**src/rtl/mc_ctrl_pkg.sv**
```systemverilog
// Shared types and encodings for the multi-cycle MIPS controller.
package mc_ctrl_pkg;

   typedef enum logic [3:0] {
      S_IDLE     = 4'd0,
      S_FETCH    = 4'd1,
      S_DECODE   = 4'd2,
      S_MEM_ADDR = 4'd3,
      S_MEM_RD   = 4'd4,
      S_MEM_WB   = 4'd5,
      S_MEM_WR   = 4'd6,
      S_EXEC_R   = 4'd7,
      S_R_WB     = 4'd8,
      S_EXEC_I   = 4'd9,
      S_I_WB     = 4'd10,
      S_BRANCH   = 4'd11,
      S_JUMP     = 4'd12
   } state_t;

   localparam logic [2:0] ALU_ADD   = 3'd0;
   localparam logic [2:0] ALU_SUB   = 3'd1;
   localparam logic [2:0] ALU_AND   = 3'd2;
   localparam logic [2:0] ALU_OR    = 3'd3;
   localparam logic [2:0] ALU_SLT   = 3'd4;
   localparam logic [2:0] ALU_FUNCT = 3'd7;

   localparam logic [5:0] OP_R    = 6'h00;
   localparam logic [5:0] OP_J    = 6'h02;
   localparam logic [5:0] OP_BEQ  = 6'h04;
   localparam logic [5:0] OP_ADDI = 6'h08;
   localparam logic [5:0] OP_SLTI = 6'h0A;
   localparam logic [5:0] OP_ANDI = 6'h0C;
   localparam logic [5:0] OP_ORI  = 6'h0D;
   localparam logic [5:0] OP_LW   = 6'h23;
   localparam logic [5:0] OP_SW   = 6'h2B;

   localparam logic [5:0] FN_ADD = 6'h20;
   localparam logic [5:0] FN_SUB = 6'h22;
   localparam logic [5:0] FN_AND = 6'h24;
   localparam logic [5:0] FN_OR  = 6'h25;
   localparam logic [5:0] FN_SLT = 6'h2A;

   localparam logic [2:0] CLS_ILLEGAL = 3'd0;
   localparam logic [2:0] CLS_MEM     = 3'd1;
   localparam logic [2:0] CLS_R       = 3'd2;
   localparam logic [2:0] CLS_I       = 3'd3;
   localparam logic [2:0] CLS_BRANCH  = 3'd4;
   localparam logic [2:0] CLS_JUMP    = 3'd5;

endpackage

```
**src/rtl/mc_ctrl_decode.sv**
```systemverilog
// Combinational instruction classifier: opcode/funct to class, extension
// mode, legality, store flag and the ALU operation used by I-type ALU ops.
module mc_ctrl_decode
   import mc_ctrl_pkg::*;
(
   input  logic [5:0] opcode,
   input  logic [5:0] funct,
   output logic [2:0] instr_class,
   output logic       sign_ext,
   output logic       legal,
   output logic       is_store,
   output logic [2:0] i_alu_op
);

   always_comb begin
      instr_class = CLS_ILLEGAL;
      sign_ext    = 1'b0;
      legal       = 1'b0;
      is_store    = 1'b0;
      i_alu_op    = ALU_ADD;
      case (opcode)
         OP_R: begin
            if (funct inside {FN_ADD, FN_SUB, FN_AND, FN_OR, FN_SLT}) begin
               instr_class = CLS_R;
               legal       = 1'b1;
            end
         end
         OP_LW: begin
            instr_class = CLS_MEM;
            sign_ext    = 1'b1;
            legal       = 1'b1;
         end
         OP_SW: begin
            instr_class = CLS_MEM;
            sign_ext    = 1'b1;
            legal       = 1'b1;
            is_store    = 1'b1;
         end
         OP_ADDI: begin
            instr_class = CLS_I;
            sign_ext    = 1'b1;
            legal       = 1'b1;
            i_alu_op    = ALU_ADD;
         end
         OP_SLTI: begin
            instr_class = CLS_I;
            sign_ext    = 1'b1;
            legal       = 1'b1;
            i_alu_op    = ALU_SLT;
         end
         // Logical immediates are zero-extended
         OP_ANDI: begin
            instr_class = CLS_I;
            legal       = 1'b1;
            i_alu_op    = ALU_AND;
         end
         OP_ORI: begin
            instr_class = CLS_I;
            legal       = 1'b1;
            i_alu_op    = ALU_OR;
         end
         OP_BEQ: begin
            instr_class = CLS_BRANCH;
            sign_ext    = 1'b1;
            legal       = 1'b1;
         end
         OP_J: begin
            instr_class = CLS_JUMP;
            legal       = 1'b1;
         end
         default: ;
      endcase
   end

endmodule

```
**src/rtl/mc_ctrl_fsm.sv**
```systemverilog
// Multi-cycle MIPS control FSM driving every datapath enable/select.
// Define MC_CTRL_PERF_EN to add the instr_count/stall_count counters.
module mc_ctrl_fsm
   import mc_ctrl_pkg::*;
#(
   parameter bit RESET_PC_HOLD = 1'b1
) (
   input  logic        clk,
   input  logic        reset,
   input  logic [5:0]  opcode,
   input  logic [5:0]  funct,
   input  logic        imm_msb,
   input  logic        alu_zero,
   input  logic        mem_ready,
   output logic        pc_write,
   output logic        pc_write_cond,
   output logic [1:0]  pc_src,
   output logic        ir_write,
   output logic        mem_read,
   output logic        mem_write,
   output logic        iord,
   output logic        reg_write,
   output logic        reg_dst,
   output logic        mem_to_reg,
   output logic        alu_src_a,
   output logic [1:0]  alu_src_b,
   output logic [2:0]  alu_op,
   output logic        ext_fill,
   output logic        illegal
`ifdef MC_CTRL_PERF_EN
   ,
   output logic [31:0] instr_count,
   output logic [31:0] stall_count
`endif
);

   localparam state_t RST_STATE = RESET_PC_HOLD ? S_IDLE : S_FETCH;

   state_t     state, state_next;
   logic [2:0] instr_class;
   logic       sign_ext, legal, is_store;
   logic [2:0] i_alu_op;

   // The zero flag is gated with pc_write_cond in the datapath, not here
   logic unused_alu_zero;
   assign unused_alu_zero = alu_zero;

   mc_ctrl_decode u_decode (
      .opcode      (opcode),
      .funct       (funct),
      .instr_class (instr_class),
      .sign_ext    (sign_ext),
      .legal       (legal),
      .is_store    (is_store),
      .i_alu_op    (i_alu_op)
   );

   always_ff @(posedge clk or posedge reset) begin
      if (reset) state <= RST_STATE;
      else       state <= state_next;
   end

   always_comb begin
      state_next    = state;
      pc_write      = 1'b0;
      pc_write_cond = 1'b0;
      pc_src        = 2'd0;
      ir_write      = 1'b0;
      mem_read      = 1'b0;
      mem_write     = 1'b0;
      iord          = 1'b0;
      reg_write     = 1'b0;
      reg_dst       = 1'b0;
      mem_to_reg    = 1'b0;
      alu_src_a     = 1'b0;
      alu_src_b     = 2'd0;
      alu_op        = ALU_ADD;
      illegal       = 1'b0;
      ext_fill      = 1'b0;

      case (state)
         S_IDLE: state_next = S_FETCH;
         S_FETCH: begin
            mem_read  = 1'b1;
            alu_src_b = 2'd1;
            if (mem_ready) begin
               ir_write   = 1'b1;
               pc_write   = 1'b1;
               state_next = S_DECODE;
            end
         end
         S_DECODE: begin
            alu_src_b = 2'd3;
            illegal   = ~legal;
            case (instr_class)
               CLS_MEM:    state_next = S_MEM_ADDR;
               CLS_R:      state_next = S_EXEC_R;
               CLS_I:      state_next = S_EXEC_I;
               CLS_BRANCH: state_next = S_BRANCH;
               CLS_JUMP:   state_next = S_JUMP;
               default:    state_next = S_FETCH;
            endcase
         end
         S_MEM_ADDR: begin
            alu_src_a  = 1'b1;
            alu_src_b  = 2'd2;
            state_next = is_store ? S_MEM_WR : S_MEM_RD;
         end
         S_MEM_RD: begin
            mem_read = 1'b1;
            iord     = 1'b1;
            if (mem_ready) state_next = S_MEM_WB;
         end
         S_MEM_WR: begin
            mem_write = 1'b1;
            iord      = 1'b1;
            if (mem_ready) state_next = S_FETCH;
         end
         S_MEM_WB: begin
            reg_write  = 1'b1;
            mem_to_reg = 1'b1;
            state_next = S_FETCH;
         end
         S_EXEC_R: begin
            alu_src_a  = 1'b1;
            alu_op     = ALU_FUNCT;
            state_next = S_R_WB;
         end
         S_R_WB: begin
            reg_write  = 1'b1;
            reg_dst    = 1'b1;
            state_next = S_FETCH;
         end
         S_EXEC_I: begin
            alu_src_a  = 1'b1;
            alu_src_b  = 2'd2;
            alu_op     = i_alu_op;
            state_next = S_I_WB;
         end
         S_I_WB: begin
            reg_write  = 1'b1;
            state_next = S_FETCH;
         end
         S_BRANCH: begin
            alu_src_a     = 1'b1;
            alu_op        = ALU_SUB;
            pc_write_cond = 1'b1;
            pc_src        = 2'd1;
            state_next    = S_FETCH;
         end
         S_JUMP: begin
            pc_write   = 1'b1;
            pc_src     = 2'd2;
            state_next = S_FETCH;
         end
         default: state_next = RST_STATE;
      endcase

      if (state inside {S_DECODE, S_MEM_ADDR, S_EXEC_I, S_BRANCH})
         ext_fill = sign_ext & imm_msb;

      // Held reset silences every output, including a FETCH reset state
      if (reset) begin
         pc_write      = 1'b0;
         pc_write_cond = 1'b0;
         pc_src        = 2'd0;
         ir_write      = 1'b0;
         mem_read      = 1'b0;
         mem_write     = 1'b0;
         iord          = 1'b0;
         reg_write     = 1'b0;
         reg_dst       = 1'b0;
         mem_to_reg    = 1'b0;
         alu_src_a     = 1'b0;
         alu_src_b     = 2'd0;
         alu_op        = ALU_ADD;
         illegal       = 1'b0;
         ext_fill      = 1'b0;
      end
   end

`ifdef MC_CTRL_PERF_EN
   logic completing, stalling;

   assign completing = (state_next == S_FETCH) &&
                       (state inside {S_MEM_WR, S_MEM_WB, S_R_WB, S_I_WB, S_BRANCH, S_JUMP});
   assign stalling   = !mem_ready && (state inside {S_FETCH, S_MEM_RD, S_MEM_WR});

   always_ff @(posedge clk or posedge reset) begin
      if (reset) begin
         instr_count <= '0;
         stall_count <= '0;
      end else begin
         if (completing) instr_count <= instr_count + 32'd1;
         if (stalling)   stall_count <= stall_count + 32'd1;
      end
   end
`endif

endmodule

```
**config.mk**
```make
export PLATFORM = ihp-sg13g2
export DESIGN_NAME = mc_ctrl_fsm
export DESIGN_NICKNAME = d
export VERILOG_FILES = /design/src/rtl/mc_ctrl_pkg.sv /design/src/rtl/mc_ctrl_decode.sv /design/src/rtl/mc_ctrl_fsm.sv
export SDC_FILE = /design/constraint.sdc
export NUM_CORES = 1
export LEC_CHECK = 0
export BUFFER_PORTS_ARGS = -buffer_cell sg13g2_buf_2
export CORE_MARGIN = 22
export CORE_UTILIZATION = 25
export DETAILED_ROUTE_END_ITERATION = 10
export GPL_TIMING_DRIVEN = 0
export PLACE_DENSITY = 0.53
export SYNTH_ARGS = -nofsm -noshare
export SYNTH_HDL_FRONTEND = slang
export SYNTH_SLANG_ARGS = --single-unit
export TNS_END_PERCENT = 5
```
**constraint.sdc**
```tcl
create_clock -name clk -period 1.3 [get_ports clk]
set_clock_uncertainty 0.2 [all_clocks]
set_input_delay 0.13 -clock clk [delete_from_list [all_inputs] [get_ports clk]]
set_output_delay 0.13 -clock clk [all_outputs]
set_load 0.005 [all_outputs]
```
== Word level (Yosys, flattened, before mapping) ==
Cells that the tools add are included.
Cells by class
  equality and inequality tests: 33
  mux-type cells: 44
  bitwise logic cells: 2
  reductions and logical operators: 15
Operators by type and width (count)
  == test 6 bit, second input constant: 7
  one-hot mux 4 bit (8 select lines): 1
  2-to-1 mux 1 bit: 27
  == test 6 x 4 -> 1 bit, second input constant: 4
  == test 4 bit, second input constant: 5
  one-hot mux 4 bit (5 select lines): 1
  one-hot mux 3 bit (3 select lines): 2
  == test 4 x 3 -> 1 bit, second input constant: 4
  one-hot mux 3 bit (5 select lines): 1
  2-to-1 mux 4 bit: 3
  == test 4 x 2 -> 1 bit, second input constant: 2
  2-to-1 mux 2 bit: 4
  OR reduction 2 bit: 4
  OR reduction 4 bit: 2
  OR reduction 8 bit: 1
  == test 3 x 2 -> 1 bit, second input constant: 2
  == test 3 bit, second input constant: 2
  == test 6 x 2 -> 1 bit, second input constant: 1
  == test 6 x 3 -> 1 bit, second input constant: 1
  zero test 6 bit: 1
  inequality test 2 bit, second input constant: 3
  one-hot mux 2 bit (3 select lines): 1
  OR reduction 6 bit: 1
  nonzero test 5 bit: 1
  12 further kinds: 13
Storage, ports and cells
  register bits after elaboration: 4
  bits of input ports: 17
  output and inout port bits: 19
  logic and storage cells: 95

== Depth between registers and ports, before layout ==
Gate-level depths: netlist of the first run.
  depth in word-level cells: 7
  gate-level depth with buffers: 5
  mapped depth without buffers: 4

== By module ==
A second synthesis of the first run with hierarchy kept.
Second synthesis, totals
  cell total of the unflattened synthesis: 129
  area, all modules: 1527.5 um2
By module, submodules not included
  mc_ctrl_fsm: times used 1, cells an instance 90, area each 1059.5 um2, seq. area each 196.0 um2
  mc_ctrl_decode: times used 1, cells an instance 39, area each 468.1 um2, seq. area each 0.0 um2

== Worst setup path before layout of the first run ==
OpenSTA, ideal clock, no wires.
  path kind: input to output
  start point: input port funct[2]
  end point: output port illegal
  arrival: 0.659 ns
  required time: 0.970 ns
  path slack: 0.311 ns
  stages: 4
  buffers on the path: 0
  cells stage by stage: mux2_1 -> nor4_2 -> a221oi_1 -> and4_1
On the way
  word-level cells in the longest chain between the ends: 7
  elaborated cells on any way between the ends: 11
  those cells by class: eq/ne (5); mux (4); bitwise (1); reduce/logical (1)
RTL lines
  start, declared: RTL line mc_ctrl_fsm.sv:11  | input logic [5:0] funct,
  == test 6 bit: RTL line mc_ctrl_decode.sv:23  | if (funct inside {FN_ADD, FN_SUB, FN_AND, FN_OR, FN_SLT}) begin
  nonzero test 5 bit *: RTL line mc_ctrl_decode.sv:23
  2-to-1 mux 1 bit *: RTL line mc_ctrl_decode.sv:23
  one-hot mux 1 bit (2 select lines) *: RTL line mc_ctrl_decode.sv:21  | case (opcode)
  inverter 1 bit *: RTL line mc_ctrl_fsm.sv:94  | illegal = ~legal;
  2-to-1 mux 1 bit *: RTL line mc_ctrl_fsm.sv:81  | case (state)
  2-to-1 mux 1 bit *: RTL line mc_ctrl_fsm.sv:163  | if (reset) begin
  end, declared: RTL line mc_ctrl_fsm.sv:29  | output logic illegal
Mark *: on every way between the ends. The rest lies on a longest branch, timed or not.

== Final worst setup path of the first run ==
  start point: register state[0]
  end point: output port mem_read
On the way
  word-level cells in the longest chain between the ends: 4
  elaborated cells on any way between the ends: 5
  those cells by class: eq/ne (2); mux (2); reduce/logical (1)
RTL lines
  start, declared: RTL line mc_ctrl_fsm.sv:39  | state_t state, state_next;
  start signal, assigned: RTL line mc_ctrl_fsm.sv:60  | else state <= state_next;
  == test 4 x 3 -> 1 bit or == test 4 x 1 -> 1 bit (tied branches): RTL line mc_ctrl_fsm.sv:81
  OR reduction 2 bit (no source line) *
  2-to-1 mux 1 bit *: RTL line mc_ctrl_fsm.sv:81
  2-to-1 mux 1 bit *: RTL line mc_ctrl_fsm.sv:163
  end, declared: RTL line mc_ctrl_fsm.sv:19  | output logic mem_read,
Marked as above.

==> results of run 1 <==
power by group:
group	switching (uW)	total, uW	internal (uW)
registers	26.0	269	243
clock network	32.5	116	83.6
logic	469	1090	622
kinds of logic (layout without fill, tap and decap cells):
| logic type | Yosys count | count (layout) | synth area share [%] |
|---|---|---|---|
| compound gates | 21 | 21 | 16.8 |
| xor+xnor | 3 | 3 | 3.39 |
| buf+inv | 15 | 71 | 9.17 |
| flops | 4 | 4 | 15.2 |
| mux | 2 | 2 | 2.82 |
| simple gates | 69 | 69 | 52.6 |
worst min path at each step:
stage               endpoint  cells after the start  slack (ns)
floorplan           state[0]                      3        0.09
global route        state[0]                      4        0.09
finish              state[0]                      4        0.07
detailed placement  state[0]                      4        0.22
CTS                 state[0]                      4        0.06
global placement    state[0]                      4        0.22
metal layers:
layer / track usage [%] / part of all wire [%] / wire [um]
Metal5: 0 / 0 / 0
Metal4: 0 / 1.1 / 44
Metal3: 7.05 / 49 / 2020
Metal2: 9.94 / 50 / 2040
synthesized netlist by cell type (all sizes together) (3+ instances only):
cell	number	share of area, %
buf	9	6.6
and2	4	2.8
inv	6	2.5
nor4	8	8.5
nor3	9	6.9
nor2b	7	5.2
nand2b	9	7.2
a22oi	3	2.5
nand3b	3	3.0
o21ai	5	3.5
or2	3	2.1
and4	3	3.4
nand2	11	6.2
a21oi	9	6.3
nor2	9	5.1
a221oi	3	3.4
dfrbpq	4	15
critical path: cells and delay by family (launching register included):
family | cells | cell delay [ns]
XOR/XNOR | 1 | 0.09
buffers and inverters | 5 | 0.44
flip-flops | 1 | 0.18
AND/OR/NAND/NOR | 1 | 0.11
through the flow:
| step | setup TNS (ns) | instances | power, uW |
|---|---|---|---|
| after floorplan | 0 | 114 | 702 |
| after detailed placement | -0.397 | 156 | 939 |
| after CTS | -0.114 | 168 | 1330 |
| after global routing | -0.395 | 170 | 1570 |
| after global placement | 0 | 148 | 900 |
| final | 0 | 170 | 1480 |
layout by cell type, fill, tap and decap left out, drive strengths merged, types with 4 or more instances in the layout:
master / n
dfrbpq: 4
buf: 65
nor2b: 7
nand2b: 9
nor3: 9
nor2: 9
nand2: 11
a21oi: 9
o21ai: 5
nor4: 8
inv: 6
and2: 4
cell type report:
| cell class | count | area share, % |
|---|---|---|
| buffer | 8 | 5.77 |
| clock buffer | 3 | 2.13 |
| inverter | 6 | 1.60 |
| multi-input combinational | 95 | 50.7 |
| sequential | 4 | 9.85 |
| timing repair buffer | 54 | 30.0 |
timing repair:
item | CTS | global route
setup buffers | 9 | 3
pin swaps | 4 | 10
hold buffers | 0 | 0
gates resized for setup | 26 | 19
setup endpoints to repair | 17 | 12
==> results.toml, run 1 <==
[final_layout]
layout.nets = 189
area_delta_synth_final_pct = 59.0
reg_top3 = "state: 4 flops"
antenna_cells_inserted = 0
fin_area_sq_um = 2040
max_ffs_per_register = 4
final_core_util_pct = 42.0
n_fill_cell = 317
final-seq-area_sq_um = 201
top_register = "state"
post_route_cells_drive_above_1_share_pct = 42.9
multiInputGateArea_sq_um = 1040

[worst_setup_path]
critPathCapture = "mem_read"
worst_ep_arrival_time_ns = 0.97
reg2regPathDepth = 8
cp-startpoint = "state[0]"
maximum_fanout_along_the_worst_path = 5
timing.rr.start = "state[0]"
crit_path_start_kind = "register"
slowest_stage = "dfrbpq_1"
worstPathCellList = "buf_2, buf_8, buf_16, buf_2, xnor2_1, nor4_1, buf_2"
setup.worst_path.class = "register to output pin"
r2r-end = "state[3]"
timing.reg2reg.setup_slack_ns = 0.17
worstSetupEndpointType = "output pin"
longest_individual_stage_delay_on_the_worst_path_ns = 0.18
crit_path_frequent_cell = "buf_2"
cp_data_required_time_ns = 0.97

[sta]
worst_hold_slack_across_all_endpoints_ns = 0.0664
report.final.hold_viol_count = 0
post-route-min-period_ns = 1.30
slew_violations = 0
max_slew.worst_pin.slew_ns = 0.216
achievable-frequency_mhz = 772
max_slew_margin_pct = 91.4
finalCritPeriodShare_pct = 99.6
smallest_setup_slack_after_layout_ns = 0.00469
rsz_0062_raised_after_global_routing = "yes"
setup_viol = 0
number_of_max_fanout_violations_in_the_final_report = 0

[die]
die_w_um = 116
die-area_sq_um = 13400
die_h_um = 116
num_io_pins = 36
floorplan.tapcells = 0
initial_utilization_pct = 26.4
std_cell_rows = 18
core_sq_um = 4870

[hold_path]
hold_path.startpoint = "mem_ready"
hold_crit_class = "input pin to register"

[yosys]
synth_warnings = 1
synth-seq-area-share_pct = 15.2
postSynth.topFlopCell = "dfrbpq_1"
syn-instance-count = 114
synth_net_count = 131
syn-mean-instance-area_sq_um = 11.3
ys_types = 29
yosys_register_bits = 4
synth.cell_area_sq_um = 1290

[power]
cellPowerDensity_nw_per_um2 = 722
ir_drop_uv = 3710
power.leakage_uw = 0.190

[clock_tree]
cts.sinks = 4
cts_inserted_buffers = 3
clk_pin_slew_ns = 0.03
cts_tree = "done"
clk_latency_ns = 0.15
clockBufferDepth = 2
clk_root_buffer_cell = "buf_4"
htree_num_levels = 1

[placed_design]
place_congestion = 0.525
place_worst_setup_slack_ns = -0.0863
io_buffers = 34
place_area_sq_um = 1650
detailed_place_hpwl_um = 3230

[run_status]
run_status = "completed"

[global_routing]
grt_usage_pct = 4.16
wire_length_of_the_first_global_routing_pass_um = 6350
grt-ovfl-total = 0
via_count_of_the_first_global_routing_pass = 1024
grt_start_max_net_pins = 9
grt_antenna_before_repair = 0

[route]
drt_iter0_drc = 74
route.detailed.wl_per_inst_um = 24.2
route.vias.total = 982
drt.antenna.violating_nets = 0
firstDrtPassIters = 4
detail_routed_via_count_per_cell = 5.78
totalWireLength_um = 4110
route.detailed.drc = 0

[flow_run]
cap_violations = 0
No activity file was read; power rests on OpenSTA's default activity.
==> inputs of run 2 (changes only) <==
--- a/config.mk
+++ b/config.mk
@@ -6,11 +6,13 @@
 export NUM_CORES = 1
 export LEC_CHECK = 0
 export BUFFER_PORTS_ARGS = -buffer_cell sg13g2_buf_2
-export CORE_MARGIN = 22
-export CORE_UTILIZATION = 25
+export CORE_AREA = 22 22 85 88
 export DETAILED_ROUTE_END_ITERATION = 10
+export DIE_AREA = 0 0 107 110
 export GPL_TIMING_DRIVEN = 0
-export PLACE_DENSITY = 0.53
+export PLACE_DENSITY = 0.64
+export REMOVE_ABC_BUFFERS = 1
+export SLEW_MARGIN = 25
 export SYNTH_ARGS = -nofsm -noshare
 export SYNTH_HDL_FRONTEND = slang
 export SYNTH_SLANG_ARGS = --single-unit
==> results.toml, run 2 (synthesis gave the netlist of run 1 again) <==
[route]
route.vias.total = 950
metal3_length_um = 1800
drt_iter0_drc = 60
drt.antenna.violating_nets = 0
metal4WireLength_um = 76
totalWireLength_um = 3890
firstDrtPassIters = 4
detail_routed_via_count_per_cell = 5.90
route.detailed.drc = 0
route.layer.metal2.wl_um = 2010
route.detailed.wl_per_inst_um = 24.2

[global_routing]
grt_start_max_net_pins = 9
grt_antenna_before_repair = 0
grt-ovfl-total = 0
grt_usage_pct = 4.47
via_count_of_the_first_global_routing_pass = 963
wire_length_of_the_first_global_routing_pass_um = 5920

[placed_design]
detailed_place_hpwl_um = 3110
placed_cells_incl_taps = 151
place_congestion = 0.562
io_buffers = 34
place_worst_setup_slack_ns = -0.190
place_area_sq_um = 1600

[sta]
post-route-min-period_ns = 1.32
report.final.hold_viol_count = 0
finalCritPeriodShare_pct = 101
max_slew_margin_pct = 91.7
number_of_max_fanout_violations_in_the_final_report = 0
rsz_0062_raised_after_global_routing = "yes"
achievable-frequency_mhz = 760
max_slew.worst_pin.slew_ns = 0.209
fin_tns_setup_ns = -0.0389
setup_viol = 4
slew_violations = 0
smallest_setup_slack_after_layout_ns = -0.0155

[power]
power.leakage_uw = 0.150
ir_drop_uv = 3240
cellPowerDensity_nw_per_um2 = 630

[clock_tree]
holdBufCountCts = 0
clk_root_buffer_cell = "buf_2"
htree_num_levels = 1
cts_tree = "done"
clk_latency_ns = 0.14
clockBufferDepth = 2
cts_inserted_buffers = 3
cts.sinks = 4
clk_pin_slew_ns = 0.03

[run_status]
failing_checks = "negative setup slack"
run_status = "complete, but fails checks"

[final_layout]
multiInputGateArea_sq_um = 998
antenna_cells_inserted = 0
post_layout_nonfiller_instances = 161
post_route_cells_drive_above_1_share_pct = 35.4
reg_top3 = "state: 4 flops"
layout.cells.most_common = "buf_2"
most-common-layout-cells = "38 x buf_2, 12 x buf_1, 11 x nand2_1"
layout.nets = 180
max_ffs_per_register = 4
fin_area_sq_um = 1800
n_fill_cell = 263
area_delta_synth_final_pct = 39.9
final_core_util_pct = 44.5
top_register = "state"
final-seq-area_sq_um = 201

[die]
core_sq_um = 4040
die_w_um = 107
std_cell_rows = 17
initial_utilization_pct = 31.8
die-area_sq_um = 11800
die_h_um = 110
num_io_pins = 36
floorplan.tapcells = 0

[worst_setup_path]
worst_ep_arrival_time_ns = 0.99
longest_individual_stage_delay_on_the_worst_path_ns = 0.20
worstSetupEndpointType = "output pin"
worstPathCellList = "buf_8, buf_16, nand2b_2, nor3_2, nand3b_1, a21oi_1, buf_2"
crit_path_start_kind = "register"
maximum_fanout_along_the_worst_path = 7
cp_data_required_time_ns = 0.97
slowest_stage = "dfrbpq_2"
setup.worst_path.class = "register to output pin"
timing.reg2reg.setup_slack_ns = 0.18

[flow_run]
cap_violations = 0

[hold_path]
hold_crit_class = "input pin to register"
run 2: critical path: cells and delay by family, from the launching register on:
kind	cells	cell delay (ns)
AND/OR/NAND/NOR	3	0.29
buffers and inverters	3	0.26
flip-flops	1	0.20
AO/OA/AOI/OAI	1	0.11
run 2: layer usage:
| layer | up-vias | share of wire, % | global-route usage (%) |
|---|---|---|---|
| Metal4 | 0 | 2.0 | 0.123 |
| Metal3 | 14 | 46 | 7.07 |
| Metal5 | - | 0 | 0 |
| Metal2 | 437 | 52 | 11.2 |
| Metal1 | 499 | - | - |
run 2: per-stage QoR:
stage	hold slack (ns)	total power, uW
global placement	0.214	825
CTS	0.0678	1090
global route	0.101	1220
finish	0.0708	1130
detailed placement	0.105	891
floorplan	0.0849	648
run 2: repair_timing:
item	in CTS	in global routing
resized for setup	19	3
setup buffers	2	7
endpoints found under the setup margin	20	8
pin swaps	4	2
hold endpoints to repair	0	0
run 2: worst paths after layout:
kind	start	cells after the start	end
setup reg to reg	state[1]	6	state[3]
hold / removal	mem_ready	4	state[0]
min in group asynchronous	reset	3	state[0]
hold reg to reg	state[3]	2	state[2]
max in group asynchronous	reset	3	state[2]
setup / recovery	state[3]	7	alu_op[1]
run 2: area by class of cell:
type                            instances  area share, %
Clock buffer                            3           1.51
Sequential cell                         4           11.2
Timing Repair Buffer                   53           30.0
Multi-Input combinational cell         95           55.4
Inverter                                6           1.81
run 2: report_power, final:
group	switching, uW	internal, uW
registers	52.1	244
logic	372	388
clock network	32.0	45.0
